<file path="config.mk">
export PLATFORM = ihp-sg13g2
export DESIGN_NAME = marbuf_dispatch
export DESIGN_NICKNAME = d
export VERILOG_FILES = /design/src/rtl/marbuf_dispatch_pkg.sv /design/src/rtl/marbuf_dispatch.sv
export SDC_FILE = /design/constraint.sdc
export NUM_CORES = 1
export LEC_CHECK = 0
export ABC_AREA = 1
export BUFFER_PORTS_ARGS = -buffer_cell sg13g2_buf_2
export CORE_MARGIN = 20
export CORE_UTILIZATION = 30
export CTS_BUF_LIST = sg13g2_buf_4 sg13g2_buf_8
export DETAILED_ROUTE_END_ITERATION = 10
export PLACE_DENSITY = 0.59
export SKIP_LAST_GASP = 1
export SYNTH_ARGS = -nofsm -noshare
export SYNTH_HDL_FRONTEND = slang
export SYNTH_SLANG_ARGS = --single-unit
</file>
<file path="constraint.sdc">
create_clock -name clk -period 1.8 [get_ports clk]
set_input_delay 0.18 -clock clk [delete_from_list [all_inputs] [get_ports clk]]
set_output_delay 0.18 -clock clk [all_outputs]
set_load 0.05 [all_outputs]
</file>
<file path="src/rtl/marbuf_dispatch_pkg.sv">
// Shared types for the marbuf dispatch stage: opcodes, FSM states
// and instruction word field positions.
package marbuf_dispatch_pkg;

  typedef enum logic [1:0] {
    OP_WRITE  = 2'b00,
    OP_DIRECT = 2'b01,
    OP_HALT   = 2'b10,
    OP_RSVD   = 2'b11
  } opc_e;

  typedef enum logic {
    ST_HALTED = 1'b0,
    ST_RUN    = 1'b1
  } state_e;

  localparam int OPC_MSB  = 31;
  localparam int OPC_LSB  = 30;
  localparam int IDX_MSB  = 29;
  localparam int IDX_LSB  = 24;
  localparam int RSV_BIT  = 23;
  localparam int DLY_MSB  = 22;
  localparam int DLY_LSB  = 16;
  localparam int DATA_MSB = 15;
  localparam int DATA_LSB = 0;

endpackage

</file>
<file path="src/rtl/marbuf_dispatch.sv">
// Dispatch stage: decodes instruction words into per-channel buffer strobes.
// MARBUF_DISPATCH_STALL_CNT_EN enables the saturating stall-cycle counter.
module marbuf_dispatch
  import marbuf_dispatch_pkg::*;
#(
  parameter int N_BUF = 8,
  parameter int IDX_W = 6
) (
  input  logic             clk,
  input  logic             rst,
  input  logic [31:0]      instr_i,
  input  logic             instr_valid_i,
  output logic             instr_ready_o,
  input  logic             start_i,
  input  logic             clr_err_i,
  input  logic [N_BUF-1:0] buf_full_i,
  output logic [15:0]      data_o,
  output logic [6:0]       delay_o,
  output logic [N_BUF-1:0] valid_o,
  output logic [N_BUF-1:0] direct_o,
  output logic             halted_o,
  output logic             err_o,
  output logic [15:0]      stall_cnt_o
);

  state_e state_q, state_d;

  logic [31:0]      hold_q, hold_d;
  logic             hold_v_q, hold_v_d;
  logic [15:0]      data_q, data_d;
  logic [6:0]       delay_q, delay_d;
  logic [N_BUF-1:0] valid_q, valid_d;
  logic [N_BUF-1:0] direct_q, direct_d;
  logic             err_q, err_d;

  opc_e             opc;
  logic [IDX_W-1:0] idx;
  logic [6:0]       dly;
  logic [15:0]      dat;
  logic             idx_ok;
  logic [63:0]      full_ext;
  logic [N_BUF-1:0] onehot;

  logic run;
  logic issue_wr;
  logic issue_dir;
  logic issue;
  logic halt_take;
  logic drop;
  logic stall;
  logic accept;
  logic unused_rsv;

  assign opc = opc_e'(hold_q[OPC_MSB:OPC_LSB]);
  assign idx = hold_q[IDX_MSB:IDX_LSB];
  assign dly = hold_q[DLY_MSB:DLY_LSB];
  assign dat = hold_q[DATA_MSB:DATA_LSB];

  assign unused_rsv = hold_q[RSV_BIT];

  assign idx_ok = ({1'b0, idx} < (IDX_W+1)'(N_BUF));
  assign onehot = {{(N_BUF-1){1'b0}}, 1'b1} << idx;

  // Zero-extended so any 6-bit index is a legal read.
  always_comb begin
    full_ext = '0;
    full_ext[N_BUF-1:0] = buf_full_i;
  end

  assign run = (state_q == ST_RUN);

  always_comb begin
    issue_wr  = 1'b0;
    issue_dir = 1'b0;
    halt_take = 1'b0;
    drop      = 1'b0;
    stall     = 1'b0;
    if (run && hold_v_q) begin
      unique case (opc)
        OP_WRITE: begin
          if (!idx_ok)
            drop = 1'b1;
          else if (full_ext[idx])
            stall = 1'b1;
          else
            issue_wr = 1'b1;
        end
        OP_DIRECT: begin
          if (!idx_ok)
            drop = 1'b1;
          else
            issue_dir = 1'b1;
        end
        OP_HALT: halt_take = 1'b1;
        OP_RSVD: drop = 1'b1;
      endcase
    end
  end

  assign issue = issue_wr | issue_dir;

  assign instr_ready_o = run && (!hold_v_q || issue);
  assign accept = instr_valid_i && instr_ready_o;

  always_comb begin
    state_d = state_q;
    unique case (state_q)
      ST_HALTED: if (start_i) state_d = ST_RUN;
      ST_RUN:    if (halt_take) state_d = ST_HALTED;
    endcase
  end

  always_comb begin
    hold_d   = hold_q;
    hold_v_d = hold_v_q;
    if (issue || halt_take || drop)
      hold_v_d = 1'b0;
    if (accept) begin
      hold_d   = instr_i;
      hold_v_d = 1'b1;
    end
  end

  always_comb begin
    data_d   = data_q;
    delay_d  = delay_q;
    valid_d  = issue_wr ? onehot : '0;
    direct_d = issue_dir ? onehot : '0;
    if (issue) begin
      data_d  = dat;
      delay_d = dly;
    end
  end

  // A fresh error outranks a simultaneous clear.
  always_comb begin
    err_d = err_q;
    if (clr_err_i) err_d = 1'b0;
    if (drop)      err_d = 1'b1;
  end

  always_ff @(posedge clk or posedge rst) begin
    if (rst) begin
      state_q  <= ST_HALTED;
      hold_q   <= '0;
      hold_v_q <= 1'b0;
      data_q   <= '0;
      delay_q  <= '0;
      valid_q  <= '0;
      direct_q <= '0;
      err_q    <= 1'b0;
    end else begin
      state_q  <= state_d;
      hold_q   <= hold_d;
      hold_v_q <= hold_v_d;
      data_q   <= data_d;
      delay_q  <= delay_d;
      valid_q  <= valid_d;
      direct_q <= direct_d;
      err_q    <= err_d;
    end
  end

`ifdef MARBUF_DISPATCH_STALL_CNT_EN
  logic [15:0] stall_q, stall_d;

  always_comb begin
    stall_d = stall_q;
    if (stall && (stall_q != 16'hFFFF))
      stall_d = stall_q + 16'd1;
  end

  always_ff @(posedge clk or posedge rst) begin
    if (rst) stall_q <= '0;
    else     stall_q <= stall_d;
  end

  assign stall_cnt_o = stall_q;
`else
  logic unused_stall;
  assign unused_stall = stall;
  assign stall_cnt_o  = '0;
`endif

  assign data_o   = data_q;
  assign delay_o  = delay_q;
  assign valid_o  = valid_q;
  assign direct_o = direct_q;
  assign halted_o = (state_q == ST_HALTED);
  assign err_o    = err_q;

endmodule

</file>
---- Yosys cells after proc, flatten, opt, wreduce, memory -nomap -nowiden ----
Cells that the tools add are included.
word-level totals
  register bits after elaboration ......... 74
  output and inout bits ................... 58
  word-level logic and storage cells ...... 50
operators by class
  magnitude comparators ................... 2
  eq/ne operators ......................... 3
  shift operators ......................... 1
  multiplexer cells ....................... 23
  bitwise logic cells ..................... 2
  reduce and logical (&&, ||, !) cells .... 11
operators with widths
  kind                                                 number
  2-to-1 mux 1 bit                                     18
  2-to-1 mux 8 bit                                     2
  left shift 1 x 6 -> 8 bit (first input constant)     1
  < comparator 6 x 7 -> 1 bit (second input constant)  1
  binary-select mux 1 bit (select 6 bit)               1
  < comparator 6 x 4 -> 1 bit (second input constant)  1
  == test 2 bit (second input constant)                2
  case mux 1 bit (2 select lines)                      2
  nonzero test 2 bit                                   2
  logical AND 1 bit                                    3
  logical OR 1 bit                                     3
  == test 2 x 1 -> 1 bit (second input constant)       1
  logical NOT 2 bit                                    1
  OR reduction 2 bit                                   1
  logical NOT 1 bit                                    1
  inverter 1 bit                                       1
  OR 1 bit                                             1

---- Logic depth before layout (Yosys ltp) ----
Gate-level depths: netlist of the first run.
  depth after elaboration ................. 11
  mapped depth ............................ 14
  depth with buffers taken out ............ 10

---- Least setup slack after synthesis of the first run ----
No wires, ideal clock.
  path kind ............................... flip-flop to output port
  from .................................... register hold_q[25]
  to ...................................... output port instr_ready_o
  arrival ................................. 1.140 ns
  path slack .............................. 0.480 ns
  stages on the path, launching flop included .. 12
  buffers on the path ..................... 3
  cells stage by stage .................... dfrbpq_1 -> inv_4 -> nor2b_1 -> nand2_1 -> nand2_1 -> nand2_1 -> nand3_1 -> buf_4 -> nand3_1 -> buf_2 -> buf_2 -> and2_1
between the ends
  longest elaborated chain between the ends .. 9
  elaborated cells between the ends (all ways) .. 13
ends and longest elaborated chain
  element                                 RTL line                text
  start, declared                         marbuf_dispatch.sv:28   logic [31:0] hold_q, hold_d;
  start signal, assigned                  marbuf_dispatch.sv:154  hold_q <= hold_d;
  binary-select mux 1 bit (select 6 bit)  marbuf_dispatch.sv:83   else if (full_ext[idx])
  2-to-1 mux 1 bit (not written as such)  marbuf_dispatch.sv:83
  2-to-1 mux 1 bit                        marbuf_dispatch.sv:83
  2-to-1 mux 1 bit                        marbuf_dispatch.sv:81   if (!idx_ok)
  2-to-1 mux 1 bit                        marbuf_dispatch.sv:79   unique case (opc)
  2-to-1 mux 1 bit                        marbuf_dispatch.sv:78   if (run && hold_v_q) begin
  OR 1 bit *                              marbuf_dispatch.sv:100  assign issue = issue_wr | issue_dir;
  logical OR 1 bit *                      marbuf_dispatch.sv:102  assign instr_ready_o = run && (!hold_v_q || issue);
  logical AND 1 bit *                     marbuf_dispatch.sv:102
  end, declared                           marbuf_dispatch.sv:13   output logic instr_ready_o,
Mark *: on every way between the ends. The rest lies on a longest branch, timed or not. The select of a mux whose other input is x is not followed.

---- Final worst setup path of the first run ----
  from .................................... register hold_q[28]
  to ...................................... output port instr_ready_o
Same word-level chain as after synthesis.

==> results of run 1 <==
## state kept, by name (all words and copies together) (netlist names)
name and flops:
data_o 16, direct_o 8, hold_q 31, run 1, delay_o 7, valid_o 8, hold_v_q 1, err_o 1
## cell type report
| cell class | count | area [µm²] |
|---|---|---|
| fill | 1185 | 11200 |
| timing repair buffer | 129 | 1150 |
| multi-input combinational | 177 | 1760 |
| sequential | 73 | 3580 |
| clock inverter | 7 | 38.1 |
| tie | 16 | 116 |
| inverter | 14 | 83.5 |
| clock buffer | 17 | 392 |
## per-stage QoR
stage	worst slack, ps	instances	hold WS, ps	total power, mW	area, µm²
floorplan	141	316	261	4.53	5880
global placement	264	403	276	4.96	6580
detailed placement	232	403	279	5.00	6580
CTS	17.0	428	9.93	6.14	7030
global route	-9.24	433	0.834	6.45	7120
finish	144	433	27.9	6.13	7120
## cell families after synthesis
kind of cell	Yosys count
simple gates	151
mux	23
flops	73
other cells	1
compound gates	3
buf+inv	50
## worst paths after layout
| check | startpoint | to | slack [ps] |
|---|---|---|---|
| worst min register to register | hold_q[15] | hold_q[15] | 290 |
| worst min-delay path | instr_i[3] | hold_q[3] | 30 |
| max in group asynchronous | rst | data_o[11] | 1110 |
| worst max-delay path | hold_q[28] | instr_ready_o | 140 |
| min in group asynchronous | rst | hold_q[30] | 150 |
| worst max register to register | hold_q[28] | hold_q[31] | 260 |
## worst reg2reg max path, delay by kind of cell, from the launching register on
family / cells / stage delay (ps)
simple gates: 8 / 970
flops: 1 / 220
buf+inv: 1 / 240
## synth_stat cells (all sizes together)
cell type	n	area, µm²
nand4	31	337
tielo	1	7.26
a22oi	1	10.8
nor2	21	156
o21ai	2	18.1
inv	14	81.6
and2	2	18.1
nand2b	3	27.2
buf	36	345
mux2	23	417
nand2	74	577
dfrbpq	73	3580
nor2b	1	9.07
nor3	3	34.5
nand3	14	127
nand3b	2	25.4
## power by group
group          switching, mW  total (mW)  internal, mW
Sequential             0.239        3.25          3.01
Clock                  0.445        1.13         0.680
Combinational           1.11        1.76         0.647
## what timing repair did
| action | 4_1_cts | 5_1_grt |
|---|---|---|
| resized for setup | 1 | 5 |
| hold buffers | 1 | 3 |
| hold endpoints to repair | 1 | 3 |
| setup endpoints to repair | 1 | 1 |
| pin swaps | 0 | 2 |
| setup buffers | 0 | 2 |
## per-layer routing
| metal | vias up | routed length (µm) | part of all wire [%] |
|---|---|---|---|
| Metal1 | 1290 | - | - |
| Metal3 | 19 | 5650 | 47 |
| Metal5 | - | 0 | 0 |
| Metal4 | 0 | 73 | 0.60 |
| Metal2 | 1084 | 6430 | 53 |
==> results.ini, run 1 <==
[cts]
htree_levels=4
numCtsBuffers=17
clock-sinks=73
worstSkewPairLatency_ps=330
cts_tree=done
clk_pin_slew_ps=40
cts_max_path_buffers=2
clock-root-buffer=buf_4

[run_status]
violations=max-fanout violations
status=complete, but fails checks

[global_routing]
grt_max_degree=17
first_global_vias=2660
gr-total-overflow=0
metal3_usage_pct=8.85
grt_pass1_wl_um=18500
top_usage_layer=Metal2
grt_usage_pct=5.37
antenna_found_initial=0
metal2_usage_pct=13.1
use_metal4_pct=0

[power_and_ir_drop]
p_per_area_nw_per_um2=861
peakVddDrop_v=0.00621
leakagePower_nw=730

[route]
drt_iter0_markers=95
drc=0
ant_nets=0
num_vias=2393
via_per_inst=5.53
dr.pass1.iters=4
routed_wl_um=12200
avgRoutedWirePerCell_um=28.1

[placement]
hpwl_um=9390
gp_congestion=0.538
port_buffers=85

[flow_run]
drv_cap=0

[synthesis]
synth_comb_area_leader=simple AND/OR/NAND/NOR gates
synth-compound-area-share_pct=0.503
ys_ff_latch=73
synthMuxAreaShare_pct=7.24
yosys.area_share.xor_xnor_pct=0
yosysSeqAreaShare_pct=62.0
synth_cells=301
syn_area_um2=5770
yosys_warnings=1
synth-simple-area-share_pct=22.7
synth_cell_types=23
synth_area_per_cell_um2=19.2

[die]
core_area_um2=18300
fp-row-count=35
die_h_um=179
die_w_um=179
n_tap_cell=0
fp.dieArea_um2=31900
io-pin-count=103
start_util_pct=31.5

[min_path]
min_path_type=in -> reg
hold_depth=3

[critical_path]
startpoint_type=register
worstSetupPathType=reg -> out
cp.required_ps=1620
critical_path_depth=8
path_buf_inv=2
cp-end-kind=primary output
reg2regPathDepth=9
worst-path-max-fanout=8
critPathArrivalTime_ps=1480
path_cells=nor2_2 -> nand3b_1 -> nor3_2 -> nand3_1 -> nand3_1 -> buf_8 -> and2_1 -> buf_4
cpLargestDelayFamily=simple AND/OR/NAND/NOR gates
cp_slowest_cell=dfrbpq_1
slowest_delay_ps=220
crit_top_cell=nand3_1

[final_layout]
final_cell_mix=85 x buf_2, 72 x dfrbpq_1, 63 x nand2_1
drive_above_1_share_pct=27.7
final_util_pct=38.9
antennaDiodeCount=0
nets=473
flow.area_growth_from_synthesis_pct=23.4
layout_commonest_cell=buf_2

[timing]
max_slew_margin_pct=88.7
fmax_mhz=604
slew_viol_final=0
finalHoldViolCount=0
finalSetupViolations=0
period_share_pct=92.0
worst_pin_slew_ps=283
setup_tns_ps=0
drv_fanout=1
min_period_ps=1660
final.setup_skew_ps=3.46

Power figures use the tool's default switching activity.
==> inputs of run 2 (changes only) <==
--- a/config.mk
+++ b/config.mk
@@ -6,12 +6,12 @@
 export NUM_CORES = 1
 export LEC_CHECK = 0
 export ABC_AREA = 1
-export BUFFER_PORTS_ARGS = -buffer_cell sg13g2_buf_2
 export CORE_MARGIN = 20
 export CORE_UTILIZATION = 30
 export CTS_BUF_LIST = sg13g2_buf_4 sg13g2_buf_8
 export DETAILED_ROUTE_END_ITERATION = 10
-export PLACE_DENSITY = 0.59
+export DONT_BUFFER_PORTS = 1
+export PLACE_DENSITY = 0.53
 export SKIP_LAST_GASP = 1
 export SYNTH_ARGS = -nofsm -noshare
 export SYNTH_HDL_FRONTEND = slang
==> run 2 against run 1 <==
The flow still finishes with violations (max-fanout violations). Worst setup slack got worse by 4.7 ps. Die area is the same. Routed wire length grew 2.4%. Sequential share of layout area up 0.49 points. Final cell count shrank 10%. Combinational power fell by 27%. Utilization is 0.38 points lower. Total power down 0.99%. Via count fell by 7.7%. First-iteration DRC count up 2.1%. Critical endpoint is now hold_q[31].
==> results.ini, run 2 (synthesis results as in run 1) <==
[critical_path]
cp.required_ps=2020  ; +400 ps
reg2regPathDepth=11  ; +2
cp-end-kind=register
worstSetupPathType=reg -> reg
critPathArrivalTime_ps=1880  ; +400 ps
startpoint_type=register
worst-path-max-fanout=8  ; unchanged

[final_layout]
flow.area_growth_from_synthesis_pct=22.2
drive_above_1_share_pct=11.3  ; -16 points
fillers=1143  ; -3.5%
final_cell_mix=72 x dfrbpq_1, 63 x nand2_1, 43 x dlygate4sd3_1
antennaDiodeCount=0  ; unchanged
fin_area_um2=7050  ; -0.97%
largest_reg_flops=31  ; unchanged
regMostFlops=hold_q
layout_commonest_cell=dfrbpq_1
nets=429  ; -9.3%

[die]
fp-row-count=35  ; unchanged
core_area_um2=18300  ; unchanged
io-pin-count=103  ; unchanged
die_h_um=179  ; unchanged
n_tap_cell=0  ; unchanged
start_util_pct=31.5  ; unchanged
die_w_um=179  ; unchanged
fp.dieArea_um2=31900  ; unchanged

[timing]
rsz0062_at_grt=false
final.setup_skew_ps=3.11  ; -0.349 ps
finalSetupViolations=0  ; unchanged
max_slew_margin_pct=89.4  ; +0.73 points
min_period_ps=1660  ; +4.67 ps
slew_viol_final=0  ; unchanged
finalHoldViolCount=0  ; unchanged
setup_slack_ps=139  ; -4.67 ps
worst_pin_slew_ps=265  ; -18.4 ps
setup_tns_ps=0  ; unchanged
fmax_mhz=602  ; -0.28%
drv_fanout=1  ; unchanged
period_share_pct=92.3  ; +0.26 points

[cts]
cts_tree=done
clock-sinks=73  ; unchanged
clk_pin_slew_ps=40  ; about the same
htree_levels=4  ; unchanged
clock-root-buffer=buf_4
cts_max_path_buffers=2  ; unchanged
worstSkewPairLatency_ps=330  ; about the same
numCtsBuffers=17  ; unchanged

[route]
num_vias=2209  ; -7.7%
route.layer.metal2.wl_um=6440  ; +0.14%
ant_nets=0  ; unchanged
wl_metal4_um=174  ; +140%
routed_wl_um=12400  ; +2.4%
via_per_inst=5.68  ; +2.8%
wl_metal3_um=5830  ; +3.1%
drt_iter0_markers=97  ; +2.1%
dr.pass1.iters=4  ; unchanged
avgRoutedWirePerCell_um=32.0  ; +14%
drc=0  ; unchanged

[placement]
port_buffers=0  ; -100%
hpwl_um=9000  ; -4.1%
pre_cts_slack_ps=260  ; +27.7 ps
gp_congestion=0.548  ; +1.8%
placed_area_um2=5870  ; -11%

[global_routing]
grt_usage_pct=5.35  ; -0.012 points
antenna_found_initial=0  ; unchanged
gr-total-overflow=0  ; unchanged
grt_pass1_wl_um=18100  ; -2.2%
first_global_vias=2386  ; -10%
grt_max_degree=23  ; +6

[run_status]
violations=max-fanout violations
status=complete, but fails checks

[flow_run]
drv_cap=0  ; unchanged

[power_and_ir_drop]
p_per_area_nw_per_um2=861  ; about the same
clkPwrFrac_pct=18.5  ; about the same
leakagePower_nw=744  ; +1.9%
p_seq_share_pct=60.2  ; +7.2 points
cellInternalPower_mw=4.30  ; -0.76%
netSwitchingFraction_pct=29.1  ; -0.16 points
comb_power_share_pct=21.3  ; -7.3 points
p_sw_mw=1.76  ; -1.5%
peakVddDrop_v=0.0122  ; +96%

[min_path]
hold_depth=3  ; unchanged
min_path_type=in -> reg

## run 2: layout make-up
| class | count | area [µm²] | share of cell area (%) |
|---|---|---|---|
| clock buffer | 17 | 392 | 5.56 |
| clock inverter | 7 | 38.1 | 0.541 |
| inverter | 14 | 83.5 | 1.18 |
| multi-input combinational | 177 | 1760 | 24.9 |
| sequential | 73 | 3580 | 50.8 |
| tie | 16 | 116 | 1.65 |
| timing repair buffer | 85 | 1080 | 15.3 |
## run 2: per-stage QoR
stage,hold WS [ps],std cells,util (%),power [mW]
after floorplan,261,316,-,4.53
after global placement,266,316,32.1,4.85
after detailed placement,267,316,32.1,4.88
after CTS,127,383,38.3,6.12
after global routing,115,389,38.5,6.38
final,124,389,38.5,6.07
## run 2: timing repair
item | in CTS | in global routing
hold buffers | 43 | 0
setup buffers | 0 | 2
gates resized for setup | 0 | 3
setup endpoints to repair | 0 | 3
endpoints found under the hold margin | 33 | 0
## run 2: final timing paths
kind                                from           to  slack [ps]
max                           hold_q[28]   hold_q[31]         140
min                        instr_valid_i    hold_q[4]         120
max reg2reg                   hold_q[28]   hold_q[31]         140
min reg2reg                    hold_q[4]    hold_q[4]         290
max in group asynchronous            rst   hold_q[11]        1200
min in group asynchronous            rst  direct_o[5]         130
## run 2: worst max-delay path, stage by stage (launching register included)
cell and delay [ps]:
dfrbpq_1 220, nor2_2 70, nand3b_1 140, nor3_2 90, nand3_1 150, nand3_1 80
buf_2 110, buf_8 90, buf_1 80, nand4_1 80, dlygate4sd3_1 410, nand2_1 40
## run 2: power groups by stage
stage	clock network, mW	registers, mW	logic (mW)
after floorplan	0	3.58	0.951
after global placement	0	3.68	1.17
after detailed placement	0	3.69	1.19
after CTS	1.15	3.67	1.29
after global routing	1.22	3.71	1.45
final	1.13	3.65	1.29
## run 2: routing by layer
metal,GRT usage (%),vias to the layer above,part of all wire [%]
Metal3,8.78,29,47
Metal5,0,-,0
Metal1,-,1201,-
Metal2,13.1,979,52
Metal4,0,0,1.4
==> inputs of run 3 (changes only) <==
--- a/config.mk
+++ b/config.mk
@@ -5,13 +5,12 @@
 export SDC_FILE = /design/constraint.sdc
 export NUM_CORES = 1
 export LEC_CHECK = 0
-export ABC_AREA = 1
 export CORE_MARGIN = 20
-export CORE_UTILIZATION = 30
+export CORE_UTILIZATION = 62
 export CTS_BUF_LIST = sg13g2_buf_4 sg13g2_buf_8
 export DETAILED_ROUTE_END_ITERATION = 10
 export DONT_BUFFER_PORTS = 1
-export PLACE_DENSITY = 0.53
+export PLACE_DENSITY = 0.91
 export SKIP_LAST_GASP = 1
 export SYNTH_ARGS = -nofsm -noshare
 export SYNTH_HDL_FRONTEND = slang
==> run 3 against run 2 <==
The run still ends with max-fanout violations unresolved. Final cell count down 23%. Worst setup slack better by 15 ps. Combinational power down 24%. Clock skew down 0.74 ps. Register-to-register slack better by 120 ps. Sequential share of layout area up 4.1 points. Cell area down 7.5%. Via count down 19%. Fmax up 0.93%.
==> results.ini, run 3 <==
[min_path]
min_path_type=in -> reg

[global_routing]
grt_usage_pct=8.04  ; +2.7 points
antenna_found_initial=0  ; unchanged
first_global_vias=2019  ; -15%
grt_max_degree=17  ; -26%
gr-total-overflow=0  ; unchanged
grt_pass1_wl_um=15100  ; -17%

[critical_path]
worstSetupPathType=reg -> out
startpoint_type=register
worst-path-max-fanout=5  ; -3
cp.required_ps=1620  ; -400 ps
cp-end-kind=primary output
critPathArrivalTime_ps=1470  ; -410 ps

[final_layout]
final_util_pct=76.8  ; +38 points
largest_reg_flops=31  ; unchanged
fillers=306  ; -73%
drive_above_1_share_pct=11.0  ; -0.27 points
antennaDiodeCount=0  ; unchanged
final_cell_mix=73 x dfrbpq_1, 48 x mux2_1, 34 x dlygate4sd3_1
fin_cells=299  ; -23%
layout_commonest_cell=dfrbpq_1
flow.area_growth_from_synthesis_pct=18.9
regMostFlops=hold_q
nets=339  ; -21%

[placement]
port_buffers=0  ; unchanged
gp_congestion=0.557  ; +1.6%
place_inst=241  ; -24%
hpwl_um=7380  ; -18%

[cts]
worstSkewPairLatency_ps=320  ; about the same
numCtsBuffers=17  ; unchanged
clock-root-buffer=buf_4
cts_max_path_buffers=2  ; unchanged
cts_repair_resize_count=0  ; unchanged
cts_tree=done
clock-sinks=73  ; unchanged
clk_pin_slew_ps=30  ; about the same
htree_levels=4  ; unchanged

[die]
core_area_um2=8490  ; -54%
start_util_pct=64.6  ; +33 points
io-pin-count=103  ; unchanged
fp-row-count=24  ; -31%
die_h_um=134  ; -25%
n_tap_cell=0  ; unchanged
fp.dieArea_um2=18000  ; -44%
die_w_um=134  ; -25%

[synthesis]
synth_comb_area_leader=multiplexers
synth_area_per_cell_um2=24.8  ; +29%
synth-compound-area-share_pct=2.75  ; +2.2 points
synth_common_cells=73 x dfrbpq_1, 48 x mux2_1, 19 x nor2_1, 17 x buf_1, 12 x o21ai_1
synth_flop_cell=dfrbpq_1
synth-simple-area-share_pct=7.25  ; -15 points
synth_cell_types=25  ; +8.7%
yosysSeqAreaShare_pct=65.2  ; +3.2 points
synthMuxAreaShare_pct=18.4  ; +11 points
yosys.area_share.xor_xnor_pct=0  ; unchanged
synth_top_area_share_pct=65.2  ; +3.2 points
synth_cells=221  ; -27%
ys_ff_latch=73  ; unchanged
ys_top_cells_by_area=dfrbpq_1 65%, mux2_1 16%, nor2_1 2.5%
syn_area_um2=5480  ; -5.0%
yosysTopAreaCell=dfrbpq_1
synth.most_common_cell=dfrbpq_1
yosys_warnings=1  ; unchanged

[timing]
rsz0062_at_grt=false
slew_viol_final=0  ; unchanged
finalHoldViolCount=0  ; unchanged
period_share_pct=91.4  ; -0.85 points
max_slew_margin_pct=89.5  ; about the same
min_period_ps=1650  ; -15.2 ps
worst_pin_slew_ps=263  ; -2.15 ps
setup_tns_ps=0  ; unchanged
final.setup_skew_ps=2.36  ; -0.743 ps
fmax_mhz=608  ; +0.93%
finalSetupViolations=0  ; unchanged
drv_fanout=1  ; unchanged

[power_and_ir_drop]
peakVddDrop_v=0.00825  ; -32%
p_per_area_nw_per_um2=907  ; +5.3%
finalPower_mw=5.91  ; -2.6%
leakagePower_nw=181  ; -76%

[run_status]
violations=max-fanout violations
status=complete, but fails checks

[route]
ant_nets=0  ; unchanged
via_per_inst=5.98  ; +5.4%
routed_wl_um=10000  ; -20%
num_vias=1789  ; -19%
dr.pass1.iters=4  ; unchanged
avgRoutedWirePerCell_um=33.5  ; +4.7%
drt_iter0_markers=65  ; -33%
drc=0  ; unchanged

[flow_run]
drv_cap=0  ; unchanged

[run 3: cell types whose count changed after synthesis, moves of 3 or more]
| cell | delta |
|---|---|
| buf_1 | -6 |
| nand3_1 | -10 |
| mux2_2 | +5 |
| nand2_2 | -11 |
| mux2_1 | +25 |
| buf_2 | -7 |
| nand2_1 | -58 |
| buf_4 | -3 |
| nand4_1 | -30 |
| o21ai_1 | +10 |
| a21oi_1 | +3 |
| nor4_1 | +4 |
| inv_1 | -3 |
[run 3: critical path: stages (launching register included)]
cell and delay, ps:
dfrbpq_1 270, mux2_2 210, mux4_1 270, a21oi_2 110
nor2_1 60, nor2_1 100, buf_8 120
[run 3: area by class of cell]
class | instances | area (µm²) | share of cell area (%)
Sequential cell | 73 | 3580 | 54.9
Clock buffer | 17 | 392 | 6.01
Multi-Input combinational cell | 114 | 1560 | 23.9
Inverter | 10 | 54.4 | 0.835
Timing Repair Buffer | 62 | 784 | 12.0
Clock inverter | 7 | 38.1 | 0.585
Tie cell | 16 | 116 | 1.78
[run 3: power breakdown]
part | switching [mW] | internal [mW]
Sequential | 0.753 | 3.08
Combinational | 0.422 | 0.560
Clock | 0.423 | 0.679
[run 3: logic make-up after synthesis]
family / Yosys count
flip-flops: 73
multiplexers: 54
AND/OR/NAND/NOR: 44
buffers and inverters: 33
AO/OA/AOI/OAI: 16
other: 1
[run 3: layer usage]
metal | wire, µm | share of wire (%) | up-vias | global-route usage, %
Metal1 | - | - | 943 | -
Metal2 | 5570 | 56 | 830 | 21.5
Metal5 | 0 | 0 | - | 0
Metal3 | 4320 | 43 | 16 | 11.8
Metal4 | 116 | 1.2 | 0 | 0.133
[run 3: final timing paths]
check / from / endpoint / slack [ps] / cells after the start
min in group asynchronous: rst / hold_q[8] / 140 / 1
setup reg to reg: hold_q[25] / data_o[15] / 260 / 6
setup / recovery: hold_q[25] / instr_ready_o / 150 / 6
hold / removal: instr_i[27] / hold_q[27] / 20 / 2
hold reg to reg: hold_q[21] / delay_o[5] / 320 / 1
max in group asynchronous: rst / valid_o[1] / 1140 / 3
[run 3: stage by stage]
stage	worst slack, ps	instance area, µm²	hold slack, ps
6_report	154	6520	22.6
5_1_grt	65.2	6520	11.2
4_1_cts	137	6520	4.15
3_5_place_dp	279	5530	292
3_3_place_gp	346	5530	264
2_1_floorplan	141	5590	262
[run 3: timing repair]
item,CTS,global route
endpoints found under the setup margin,0,0
setup buffers,0,0
hold buffers,34,0
hold endpoints to repair,33,0
